<file path="src/rtl/uart_pkg.sv">
// Shared frame constants and responder state encoding for the UART register responder.
package uart_pkg;

   localparam logic [7:0] SOF_REQ    = 8'hA5;
   localparam logic [7:0] SOF_RSP    = 8'h5A;
   localparam logic [7:0] CMD_WR     = 8'h01;
   localparam logic [7:0] CMD_RD     = 8'h02;
   localparam logic [7:0] ST_OK      = 8'h00;
   localparam logic [7:0] ST_BADCHK  = 8'hE1;
   localparam logic [7:0] ST_BADCMD  = 8'hE2;
   localparam logic [7:0] ST_BADADDR = 8'hE3;

   typedef enum logic [1:0] {
      S_POP,
      S_CAP,
      S_EXEC,
      S_TX
   } rsp_state_e;

   function automatic logic [7:0] frame_chk(input logic [7:0] a, input logic [7:0] b,
                                            input logic [7:0] c);
      return a ^ b ^ c;
   endfunction

endpackage

</file>
<file path="src/rtl/uart_reg_bank.sv">
// Register bank: synchronous write port, combinational read mux, flat view of all registers.
module uart_reg_bank #(
   parameter int data_bits = 8,
   parameter int num_regs  = 16,
   parameter int addr_w    = 4
) (
   input  logic                          clk,
   input  logic                          reset,
   input  logic                          we_i,
   input  logic [addr_w-1:0]             waddr_i,
   input  logic [data_bits-1:0]          wdata_i,
   input  logic [addr_w-1:0]             raddr_i,
   output logic [data_bits-1:0]          rdata_o,
   output logic [num_regs*data_bits-1:0] regs_o
);

   logic [data_bits-1:0] regs_q [num_regs];

   always_ff @(posedge clk) begin
      if (reset) begin
         for (int i = 0; i < num_regs; i++) regs_q[i] <= '0;
      end else if (we_i) begin
         regs_q[waddr_i] <= wdata_i;
      end
   end

   assign rdata_o = regs_q[raddr_i];

   for (genvar gi = 0; gi < num_regs; gi++) begin : g_flat
      assign regs_o[gi*data_bits +: data_bits] = regs_q[gi];
   end

endmodule

</file>
<file path="src/rtl/uart_reg_responder.sv">
// Drains 5-byte request frames from the RX FIFO, executes register read/write,
// and pushes a 5-byte response frame into the TX FIFO.
module uart_reg_responder
   import uart_pkg::*;
#(
   parameter int data_bits      = 8,
   parameter int num_regs       = 16,
   parameter int timeout_cycles = 1000
) (
   input  logic                          clk,
   input  logic                          reset,
   input  logic                          rx_empty,
   input  logic [data_bits-1:0]          rx_data,
   output logic                          rx_rd_en,
   input  logic                          tx_full,
   output logic [data_bits-1:0]          tx_data,
   output logic                          tx_wr_en,
   output logic [num_regs*data_bits-1:0] reg_q,
   output logic [7:0]                    frame_err_cnt,
   output logic                          busy
);

   localparam int AW = (num_regs > 1) ? $clog2(num_regs) : 1;
   localparam int TW = $clog2(timeout_cycles + 1);

   rsp_state_e           state_q, state_d;
   logic [2:0]           byte_idx_q, byte_idx_d;
   logic [2:0]           k_q, k_d;
   logic [data_bits-1:0] cmd_q, cmd_d, addr_q, addr_d, data_q, data_d, chk_q, chk_d;
   logic [data_bits-1:0] status_q, status_d, rdata_q, rdata_d;
   logic [TW-1:0]        tmo_q, tmo_d;
   logic [7:0]           err_q, err_d;
   logic [data_bits-1:0] status_calc, bank_rdata, resp_byte;
   logic                 bank_we;

   uart_reg_bank #(
      .data_bits(data_bits),
      .num_regs (num_regs),
      .addr_w   (AW)
   ) u_bank (
      .clk    (clk),
      .reset  (reset),
      .we_i   (bank_we),
      .waddr_i(addr_q[AW-1:0]),
      .wdata_i(data_q),
      .raddr_i(addr_q[AW-1:0]),
      .rdata_o(bank_rdata),
      .regs_o (reg_q)
   );

   // Error priority: bad checksum, then bad command, then bad address.
   always_comb begin
      status_calc = ST_OK;
      if (chk_q != frame_chk(cmd_q, addr_q, data_q)) status_calc = ST_BADCHK;
      else if (cmd_q != CMD_WR && cmd_q != CMD_RD)   status_calc = ST_BADCMD;
      else if (32'(addr_q) >= 32'(num_regs))         status_calc = ST_BADADDR;
   end

   always_comb begin
      state_d    = state_q;
      byte_idx_d = byte_idx_q;
      k_d        = k_q;
      cmd_d      = cmd_q;
      addr_d     = addr_q;
      data_d     = data_q;
      chk_d      = chk_q;
      status_d   = status_q;
      rdata_d    = rdata_q;
      tmo_d      = tmo_q;
      err_d      = err_q;
      bank_we    = 1'b0;
      case (state_q)
         S_POP: begin
            if (!rx_empty) begin
               state_d = S_CAP;
            end else if (byte_idx_q != 3'd0) begin
               if (tmo_q == TW'(timeout_cycles - 1)) begin
                  byte_idx_d = 3'd0;
                  tmo_d      = '0;
                  err_d      = (err_q == 8'hFF) ? err_q : err_q + 8'd1;
               end else begin
                  tmo_d = tmo_q + 1'b1;
               end
            end
         end
         S_CAP: begin
            tmo_d   = '0;
            state_d = S_POP;
            case (byte_idx_q)
               3'd0:    if (rx_data == SOF_REQ) byte_idx_d = 3'd1;
               3'd1:    begin cmd_d  = rx_data; byte_idx_d = 3'd2; end
               3'd2:    begin addr_d = rx_data; byte_idx_d = 3'd3; end
               3'd3:    begin data_d = rx_data; byte_idx_d = 3'd4; end
               default: begin chk_d  = rx_data; state_d = S_EXEC; end
            endcase
         end
         S_EXEC: begin
            status_d = status_calc;
            rdata_d  = (status_calc == ST_OK && cmd_q == CMD_RD) ? bank_rdata : data_q;
            bank_we  = (status_calc == ST_OK && cmd_q == CMD_WR);
            if (status_calc == ST_BADCHK) err_d = (err_q == 8'hFF) ? err_q : err_q + 8'd1;
            k_d      = 3'd0;
            state_d  = S_TX;
         end
         default: begin
            if (!tx_full) begin
               if (k_q == 3'd4) begin
                  k_d        = 3'd0;
                  byte_idx_d = 3'd0;
                  state_d    = S_POP;
               end else begin
                  k_d = k_q + 3'd1;
               end
            end
         end
      endcase
   end

   always_comb begin
      case (k_q)
         3'd0:    resp_byte = SOF_RSP;
         3'd1:    resp_byte = status_q;
         3'd2:    resp_byte = addr_q;
         3'd3:    resp_byte = rdata_q;
         default: resp_byte = frame_chk(status_q, addr_q, rdata_q);
      endcase
   end

   always_ff @(posedge clk) begin
      if (reset) begin
         state_q    <= S_POP;
         byte_idx_q <= '0;
         k_q        <= '0;
         cmd_q      <= '0;
         addr_q     <= '0;
         data_q     <= '0;
         chk_q      <= '0;
         status_q   <= '0;
         rdata_q    <= '0;
         tmo_q      <= '0;
         err_q      <= '0;
      end else begin
         state_q    <= state_d;
         byte_idx_q <= byte_idx_d;
         k_q        <= k_d;
         cmd_q      <= cmd_d;
         addr_q     <= addr_d;
         data_q     <= data_d;
         chk_q      <= chk_d;
         status_q   <= status_d;
         rdata_q    <= rdata_d;
         tmo_q      <= tmo_d;
         err_q      <= err_d;
      end
   end

   // Strobes are gated by reset so every handshake output reads 0 while reset is held.
   assign rx_rd_en      = !reset && state_q == S_POP && !rx_empty;
   assign tx_wr_en      = !reset && state_q == S_TX && !tx_full;
   assign tx_data       = (!reset && state_q == S_TX) ? resp_byte : '0;
   assign busy          = !reset && !(state_q == S_POP && byte_idx_q == 3'd0);
   assign frame_err_cnt = err_q;

endmodule

</file>
<file path="config.mk">
export PLATFORM = ihp-sg13g2
export DESIGN_NAME = uart_reg_responder
export DESIGN_NICKNAME = d
export VERILOG_FILES = /design/src/rtl/uart_pkg.sv /design/src/rtl/uart_reg_bank.sv /design/src/rtl/uart_reg_responder.sv
export SDC_FILE = /design/constraint.sdc
export NUM_CORES = 1
export LEC_CHECK = 0
export ABC_AREA = 1
export BUFFER_PORTS_ARGS = -buffer_cell sg13g2_buf_2
export CORE_MARGIN = 22
export CORE_UTILIZATION = 25
export DETAILED_ROUTE_END_ITERATION = 6
export PLACE_DENSITY = 0.44
export REMOVE_ABC_BUFFERS = 1
export SYNTH_ARGS = -nofsm -noshare
export SYNTH_HDL_FRONTEND = slang
export SYNTH_SLANG_ARGS = --single-unit
</file>
<file path="constraint.sdc">
create_clock -name clk -period 1.7 [get_ports clk]
set_input_delay 0.34 -clock clk [delete_from_list [all_inputs] [get_ports clk]]
set_output_delay 0.34 -clock clk [all_outputs]
set_load 0.01 [all_outputs]
</file>
==> summary.md, run 1 <==
| Metric | Value |
|---|---|
| Sink Count | 201 |
| GRT Util Overall | 0.06701 |
| Achievable Freq | 620.9 MHz |
| Pwr Total | 11.11 mW |
| Critical-path cell list | buf_1 > xnor2_1 > xnor2_1 > nand2_1 > nor2_2 > nand3_1 > buf_4 > nor3_2 > buf_8 > nand3_1 > buf_2 > inv_8 > nand2_2 > nand2_2 |
| Routed Metal4 length | 472 um |
| Clk pin slew, worst setup/hold paths | 0.03 ns |
| Setup crit end kind | flop |
| Syn Std Cell Area | 20130 um^2 |
| VDD IR max | 0.01014 V |
| Setup CP Type | reg2reg |
| Non-Filler Instances | 1769 |
| Gpl congestion | 0.4988 |
| Unrepaired setup endpoints after global routing | yes |
| Max-fanout violation count | 0 |
| Wl on Metal2 | 29.01 mm |
| WP data arrival | 1.75 ns |
| Outcome | completed |
| Max FO, Critical Path | 8 |
| Tcrit/Tclk final | 0.9473 |
| Chip Width | 327.8 um |
| CP max stage cell | dfrbpq_2 |
| PwrDens | 446.2 nW/um^2 |
| Inserted Clock Buffers | 31 |
| Vias in the first global route | 10.18k |
| Clock buffer depth | 3 |
| Most frequent cells in the layout | tiehi, o21ai_1, nand3_1, dfrbpq_1, buf_2 |
| CP max stage delay | 0.20 ns |
| Nets@finish | 1779 |
| DRC viols | 0 |
| Yosys top cell area share | 0.4891 |
| R2R Path Start | addr_q[1] |
| Lkg Pwr | 3492 nW |
| TNS Setup | 0 ns |
| Final WL | 55.38 mm |
| Least-Margin Pin Slew | 0.4837 ns |
| Worst hold path type | in2reg |
| Largest area contributor in the netlist | dfrbpq_1 |
| Synth cell types | 33 |
| Avg Inst Size Synth | 15.50 um^2 |
| First-pass GRT wire length | 79.98 mm |
| H-tree depth | 2 |
| Routed len/inst | 31.30 um |
| Core area | 79350 um^2 |
| CP Launch Point | addr_q[1] |
| Slew Limit Headroom | 0.8071 |
| Grt total ovfl | 0 |
| Initial antenna violation count | 0 |
| Max-slew violations | 0 |
| Root buf cell | buf_16 |
| Ports | 159 |
| Ant. Diodes | 0 |
| Drt first pass iters | 5 |
| Cts hold-fix bufs | 0 |
| Clk Latency, worst-skew pair | 0.26 ns |
| Fraction of layout cells with a size suffix above 1 | 0.2329 |
| Largest net degree at the start of global routing | 9 |
| Min Tclk post-route | 1.610 ns |
| # setup viols final | 0 |
| Dpl cells | 1721 |
| ANT nets after route | 0 |
| Drt via density | 5.525 |
| Top FF cell, synth | dfrbpq_1 |
| Placed wire-length estimate | 44.55 mm |
| Max-Cap Viols | 0 |
| 1st-iter DRT viols | 538 |
| Worst path top cell family by delay | simple AND/OR/NAND/NOR gates |
| Via count | 9774 |
| Area grow syn2layout | 23.66% |
| Cells after synthesis | 1299 |
| TritonCTS clock tree | done |
| Final Hold Vio Count | 0 |
| Yosys warns | 1 |
| CP required | 1.84 ns |
| WL Metal3 | 25.89 mm |
| Synthesized flop and latch total | 201 |
| Die H | 327.8 um |
| Critical Path Start Type | flop |
| Tap Count | 0 |
| Largest cells by area after synthesis | dfrbpq_1, o21ai_1, nand3_1 |
| Die area | 107400 um^2 |
| Commonest non-fill, non-tap cell in the layout | tiehi |
| Post-synthesis sequential area ratio | 0.4891 |
| FILL cells | 5439 |
| Starting density of the core | 0.2537 |
| # rows | 74 |
| Min-delay src | rx_empty |
| PortBufs | 158 |
| Worst Path Buf+Inv | 5 |
| Worst Clk Skew | 0.007650 ns |
through the flow:
step	worst slack [ns]	hold slack [ns]	util	cell area, um^2
floorplan	-1.350	0.2793	-	20300
global placement	-0.01448	0.2853	0.2912	23110
detailed placement	-0.04810	0.2905	0.2912	23110
CTS	-0.04375	0.2300	0.3113	24700
global route	-0.05139	0.2378	0.3137	24890
finish	0.08953	0.2648	0.3137	24890
layer usage:
metal / vias up / track usage / share of wire
Metal1: 5234 / - / -
Metal2: 4434 / 0.1574 / 0.52
Metal3: 106 / 0.1146 / 0.47
Metal4: 0 / 0 / 0.0085
Metal5: - / 0 / 0
worst reg2reg max path: stages (launching register included):
cell and delay, ns:
dfrbpq_2 0.20, buf_1 0.09, xnor2_1 0.10, xnor2_1 0.11, nand2_1 0.08, nor2_2 0.07
nand3_1 0.08, buf_4 0.10, nor3_2 0.12, buf_8 0.11, nand3_1 0.14, buf_2 0.16
inv_8 0.05, nand2_2 0.05, nand2_2 0.05
repair_timing:
action                                  4_1_cts  5_1_grt
resized for setup                             6       27
pin swaps                                     1       16
setup buffers                                 1       13
endpoints found under the setup margin       25      125
Yosys cell counts, types with 7 or more instances:
library cell  number
inv_1            127
xor2_1             7
buf_8             11
nor2b_1           10
xnor2_1           27
buf_1             53
o21ai_1          194
nand3_1          192
buf_4             25
nor4_1             8
a21oi_1          132
nand2_2          129
nor2_2             8
nor2_1            67
nand2_1           48
dfrbpq_1         201
nor3_1            15
inv_8              8
final timing paths:
path                               end  slack [ns]  depth (start not counted)
hold / removal              state_q[0]        0.26                          2
hold reg to reg       frame_err_cnt[3]        0.30                          2
setup reg to reg  u_bank.regs_q[11][7]        0.09                         14
setup / recovery  u_bank.regs_q[11][7]        0.09                         14
area by class of cell:
cell class	count	area, um^2	share of cell area
clock buffer	34	1542	0.06195
clock inverter	1	5.443	0.0002187
inverter	139	867.3	0.03484
multi-input combinational	859	8192	0.3291
sequential	201	9863	0.3962
tie	201	1459	0.05860
timing repair buffer	334	2965	0.1191
state kept, by name, summed over array words and instances, names as in the netlist, named ones only:
name           cells
status_q           3
data_q             8
addr_q             8
k_q                3
cmd_q              8
tmo_q             10
chk_q              8
u_bank.regs_q    128
rdata_q            8
state_q            2
byte_idx_q         3
frame_err_cnt      8
cells by family (layout without fill, tap and decap cells):
kind of cell | Yosys count | count (layout) | share of synthesized area
AOI/OAI and AO/OA | 332 | 332 | 0.1507
xor gates and xnor gates | 34 | 34 | 0.02452
buffers and inverters | 238 | 508 | 0.1065
DFF | 201 | 201 | 0.4891
muxes | 4 | 4 | 0.003605
other | 1 | 201 | 0.0003605
and+or+nand+nor | 489 | 489 | 0.2251
power breakdown:
| part | internal [mW] | switching [mW] |
|---|---|---|
| combinational | 0.0503 | 0.169 |
| sequential | 6.42 | 0.00861 |
| clock | 2.91 | 1.54 |
No activity file was read; power rests on OpenSTA's default activity.
==> run 2: changes to the inputs <==
--- a/config.mk
+++ b/config.mk
@@ -11,7 +11,6 @@
 export CORE_UTILIZATION = 25
 export DETAILED_ROUTE_END_ITERATION = 6
 export PLACE_DENSITY = 0.44
-export REMOVE_ABC_BUFFERS = 1
 export SYNTH_ARGS = -nofsm -noshare
 export SYNTH_HDL_FRONTEND = slang
 export SYNTH_SLANG_ARGS = --single-unit
==> run 2 against run 1 <==
Against the previous run:
- cell count down 0.23%
- first-iteration DRC count down 33%
- sequential power hardly changed
- die area is the same
- setup slack improved by 0.045 ns
- worst hold slack worse by 0.016 ns
- register-to-register slack better by 0.04 ns
- design area shrank 0.10%
- clock skew grew 0.0037 ns
- combinational power is 2% lower
- global-route usage fell by 0.14 points
- critical endpoint is now u_bank.regs_q[9][6]
- highest routed layer is now Metal5
==> summary.md, run 2 (synthesis gave the netlist of run 1 again) <==
| Metric | Value |
|---|---|
| Outcome | completed |
| Drt via density | 5.510 |
| Max FO, Critical Path | 8 |
| Combinational share of power | 0.019 |
| Final Hold Vio Count | 0 |
| Clock buffer depth | 3 |
| Switching pwr | 1.718 mW |
| Setup CP Type | reg2reg |
| Pre-CTS setup slack | 0.05790 ns |
| Largest net degree at the start of global routing | 9 |
| CP max stage cell | dfrbpq_1 |
| Final instance area | 24870 um^2 |
| Root buf cell | buf_16 |
| Gpl congestion | 0.4972 |
| GRT Util Overall | 0.06558 |
| PortBufs | 158 |
| Clk pin slew, worst setup/hold paths | 0.03 ns |
| Sink Count | 201 |
| Non-Filler Instances | 1765 |
| Net switching fraction of the power | 0.1547 |
| Number of flip-flops in the largest register | 128 |
| Area grow syn2layout | 23.53% |
| Internal | 9.382 mW |
| Clock power share | 0.401 |
| ANT nets after route | 0 |
| Setup crit end kind | flop |
| Largest register by flop count | u_bank.regs_q |
| Ant. Diodes | 0 |
| # rows | 74 |
| Area after DPL | 23120 um^2 |
| # setup viols final | 0 |
| Critical-path cell list | xor2_1 > nand2_1 > nand2_1 > nand2_1 > nor2_2 > nand3_1 > buf_2 > nor3_2 > buf_8 > nand3_1 > buf_4 > buf_1 > nand3_1 > nand2_2 |
| Routed len/inst | 31.10 um |
| Worst Clk Skew | 0.01139 ns |
| Max-fanout violation count | 0 |
| Dpl cells | 1722 |
| Vias in the first global route | 9947 |
| Commonest non-fill, non-tap cell in the layout | tiehi |
| Final WL | 54.89 mm |
| Clk Latency, worst-skew pair | 0.26 ns |
| Worst reg2reg setup slack | 0.13 ns |
| Slew Limit Headroom | 0.8034 |
| Most frequent cells in the layout | tiehi, dfrbpq_1, o21ai_1 |
| Starting density of the core | 0.2537 |
| Worst hold path type | in2reg |
| TritonCTS clock tree | done |
| Share of power burned in registers | 0.579 |
| Least-Margin Pin Slew | 0.4931 ns |
| Setup slack after layout | 0.1345 ns |
| Unrepaired setup endpoints after global routing | no |
| 1st-iter DRT viols | 362 |
| Lkg Pwr | 3500 nW |
| FILL cells | 5397 |
| Top Registers | u_bank.regs_q (128), tmo_q (10) |
| Ports | 159 |
| Min Tclk post-route | 1.566 ns |
| CP required | 1.84 ns |
| Critical Path Start Type | flop |
| TNS Setup | 0 ns |
| Cts hold-fix bufs | 0 |
| Nets@finish | 1775 |
| DRC viols | 0 |
| Core area | 79350 um^2 |
| Placed wire-length estimate | 44.19 mm |
| Hold slack | 0.2490 ns |
| Max-slew violations | 0 |
| Inserted Clock Buffers | 31 |
| Die H | 327.8 um |
| Tap Count | 0 |
| Worst path top cell family by delay | simple AND/OR/NAND/NOR gates |
| VDD IR max | 0.007734 V |
| Max-Cap Viols | 0 |
| Chip Width | 327.8 um |
| Die area | 107400 um^2 |
| H-tree depth | 2 |
| Initial antenna violation count | 0 |
| Grt total ovfl | 0 |
| Drt first pass iters | 4 |
| First-pass GRT wire length | 78.68 mm |
| WP data arrival | 1.71 ns |
| Tcrit/Tclk final | 0.9209 |
| Achievable Freq | 638.8 MHz |
| CP max stage delay | 0.23 ns |
| PwrDens | 446.5 nW/um^2 |
| Via count | 9725 |
| Fraction of layout cells with a size suffix above 1 | 0.2289 |
| Worst Path Buf+Inv | 4 |
==> run 2: path summary, 6_finish.rpt <==
path                    endpoint  depth (start not counted)             start
max          u_bank.regs_q[9][6]                         14         data_q[6]
min                   state_q[0]                          2          rx_empty
max reg2reg  u_bank.regs_q[9][6]                         14         data_q[6]
min reg2reg     frame_err_cnt[3]                          2  frame_err_cnt[3]
==> run 2: metal layers <==
metal,wire (um),up-vias,global-route usage
Metal3,25610,107,0.1112
Metal5,12,-,0
Metal4,817,4,0.001748
Metal1,-,5220,-
Metal2,28450,4394,0.1537
==> run 2: layout make-up <==
class,instances,area [um^2],share of cell area
flip-flops and latches,201,9849,0.3960
multi-input cells,859,8196,0.3296
repair buffers,330,2950,0.1186
clock buffers,34,1542,0.06202
tie cells,201,1459,0.05866
inverters,139,867.3,0.03488
clock inverters,1,5.443,0.0002189
==> run 2: power by group through the flow <==
stage	clock [mW]	sequential (mW)	combinational [mW]
after global routing	4.69	6.43	0.248
after CTS	4.50	6.43	0.211
after floorplan	0	6.48	0.139
after global placement	0	6.48	0.211
final	4.46	6.43	0.215
after detailed placement	0	6.48	0.210
==> run 2: what timing repair did <==
action,CTS,global route
setup buffers,3,5
endpoints found under the hold margin,0,0
gates resized for setup,5,16
pin swaps,1,4
setup endpoints to repair,7,128
==> run 2: stage by stage <==
step / power (mW) / utilization
2_1_floorplan: 6.621 / -
3_3_place_gp: 6.695 / 0.2914
3_5_place_dp: 6.695 / 0.2914
4_1_cts: 11.14 / 0.3117
5_1_grt: 11.36 / 0.3134
6_report: 11.10 / 0.3134
==> run 3: changes to the inputs <==
==> constraint.sdc (replaced) <==
create_clock -name clk -period 1.7 [get_ports clk]
set_input_delay 0.255 -clock clk [delete_from_list [all_inputs] [get_ports clk]]
set_output_delay 0.255 -clock clk [all_outputs]
set_load 0.01 [all_outputs]
==> run 3 against run 2 <==
Against the previous run:
- sequential power about the same
- cell count up 1.6%
- clock skew down 0.0019 ns
- combinational power up 2%
- critical path depth unchanged
- via count up 2.1%
- clock power about the same
- sequential cell count unchanged
- first-iteration DRC count up 12%
- worst hold slack worse by 0.087 ns
- non-clock buffer count up 29
- design area up 1.6%
- largest cell class unchanged
- largest power group unchanged
==> summary.md, run 3 (synthesis gave the netlist of run 1 again) <==
| Metric | Value |
|---|---|
| Outcome | completed |
| CP Launch Point | cmd_q[7] |
| Multi-input gate area | 8178 um^2 |
| Setup crit end kind | flop |
| Hold path cells | 2 |
| Clk pin slew, worst setup/hold paths | 0.03 ns |
| Switching pwr | 1.713 mW |
| Largest register by flop count | u_bank.regs_q |
| Inserted Clock Buffers | 31 |
| Min Tclk post-route | 1.685 ns |
| Gpl congestion | 0.4971 |
| Top Registers | u_bank.regs_q (128), tmo_q (10) |
| First-pass GRT wire length | 79.60 mm |
| Die H | 327.8 um |
| Crit Reg-Reg Endpoint | u_bank.regs_q[11][6] |
| # rows | 74 |
| Tap Count | 0 |
| Least-Margin Pin Slew | 0.4127 ns |
| Nets@finish | 1804 |
| Max-slew violations | 0 |
| Combinational share of power | 0.020 |
| Slew Limit Headroom | 0.8354 |
| CP required | 1.84 ns |
| H-tree depth | 2 |
| Worst Clk Skew | 0.009502 ns |
| Drt via density | 5.533 |
| Internal | 9.384 mW |
| Worst reg2reg setup slack | 0.01 ns |
| TritonCTS clock tree | done |
| 1st-iter DRT viols | 407 |
| Routed len/inst | 31.12 um |
| Number of flip-flops in the largest register | 128 |
| Die area | 107400 um^2 |
| Initial antenna violation count | 0 |
| PortBufs | 158 |
| Chip Width | 327.8 um |
| Ant. Diodes | 0 |
| Hold Path Sink | state_q[0] |
| Clock power share | 0.401 |
| # setup viols final | 0 |
| Pwr Total | 11.10 mW |
| DRC viols | 0 |
| GRT Util Overall | 0.06645 |
| Ports | 159 |
| Sink Count | 201 |
| Unrepaired setup endpoints after global routing | yes |
| Largest net degree at the start of global routing | 9 |
| Area grow syn2layout | 25.54% |
| Max-Cap Viols | 0 |
| Final Hold Vio Count | 0 |
| Critical Path Start Type | flop |
| Worst hold path type | in2reg |
| Worst Reg-to-Reg Cells | 14 |
| Commonest non-fill, non-tap cell in the layout | tiehi |
| Grt total ovfl | 0 |
| Setup CP Type | reg2reg |
| R2R Path Start | cmd_q[7] |
| Final WL | 55.83 mm |
| FILL cells | 5398 |
| FF+latch area | 9870 um^2 |
| Share of power burned in registers | 0.580 |
| Via count | 9926 |
| Max-fanout violation count | 0 |
| Placed wire-length estimate | 44.48 mm |
| Starting density of the core | 0.2537 |
| Root buf cell | buf_16 |
| Clk Latency, worst-skew pair | 0.26 ns |
| Non-Filler Instances | 1794 |
| Max FO, Critical Path | 7 |
| ANT nets after route | 0 |
| Cts hold-fix bufs | 0 |
| Min-delay src | rx_empty |
| WP data arrival | 1.82 ns |
| Most frequent cells in the layout | tiehi, o21ai_1, nand3_1 |
| Vias in the first global route | 10.16k |
| Dpl cells | 1722 |
| Lkg Pwr | 3480 nW |
| Core area | 79350 um^2 |
| Drt first pass iters | 4 |
| Tcrit/Tclk final | 0.9913 |
| VDD IR max | 0.009243 V |
| Achievable Freq | 593.4 MHz |
| Clock buffer depth | 3 |
| Fraction of layout cells with a size suffix above 1 | 0.2375 |
| Net switching fraction of the power | 0.1543 |
| PwrDens | 439.2 nW/um^2 |
[run 3: critical path: stages (launching register included)]
cell and delay (ns):
dfrbpq_2 0.19, nor2_2 0.06, nand3_1 0.17, nor2_2 0.12, nor2_2 0.06, nor2b_2 0.06, nand3_1 0.08, buf_4 0.10
nor3_2 0.10, buf_8 0.11, nand3_1 0.20, buf_8 0.16, buf_8 0.08, nand3_1 0.04, nand2_2 0.04
[run 3: how the worst max path moves through the flow]
stage / end / slack (ns) / depth (start not counted)
floorplan: u_bank.regs_q[14][7] / 0.30 / 14
global placement: u_bank.regs_q[11][6] / -0.11 / 12
detailed placement: u_bank.regs_q[11][6] / -0.14 / 13
CTS: u_bank.regs_q[11][6] / -0.02 / 13
global route: u_bank.regs_q[11][6] / -0.12 / 14
finish: u_bank.regs_q[11][6] / 0.01 / 14
[run 3: timing repair]
item | CTS | global route
resized for setup | 17 | 49
pin swaps | 12 | 18
setup buffers | 14 | 24
endpoints found under the setup margin | 105 | 136
[run 3: area by class of cell]
cell class                 instances  share of cell area
sequential                       201              0.3906
multi-input combinational        859              0.3236
timing repair buffer             359              0.1325
clock buffer                      34             0.06102
tie                              201             0.05772
inverter                         139             0.03439
clock inverter                     1           0.0002154
[run 3: power by group through the flow]
| stage | Clock (mW) | Combinational [mW] | Sequential [mW] |
|---|---|---|---|
| after floorplan | 0 | 0.139 | 6.48 |
| after global placement | 0 | 0.215 | 6.48 |
| after detailed placement | 0 | 0.214 | 6.48 |
| after CTS | 4.51 | 0.215 | 6.43 |
| after global routing | 4.69 | 0.255 | 6.43 |
| final | 4.45 | 0.220 | 6.43 |
[run 3: layer usage]
metal	track usage	routed length (um)	part of all wire
Metal2	0.1550	28440	0.51
Metal3	0.1143	26430	0.47
Metal4	0.0003973	931	0.017
Metal5	0	23	0.00041
[run 3: stage by stage]
| stage | hold slack, ns | utilization | instance area, um^2 | worst slack, ns | TNS, ns |
|---|---|---|---|---|---|
| global route | 0.1201 | 0.3185 | 25270 | -0.1214 | -4.576 |
| floorplan | 0.2794 | - | 21580 | 0.2960 | 0 |
| detailed placement | 0.2933 | 0.2909 | 23090 | -0.1377 | -5.520 |
| CTS | 0.1172 | 0.3129 | 24830 | -0.02362 | -0.07958 |
| finish | 0.1623 | 0.3185 | 25270 | 0.01483 | 0 |
| global placement | 0.2863 | 0.2909 | 23090 | -0.1125 | -2.845 |
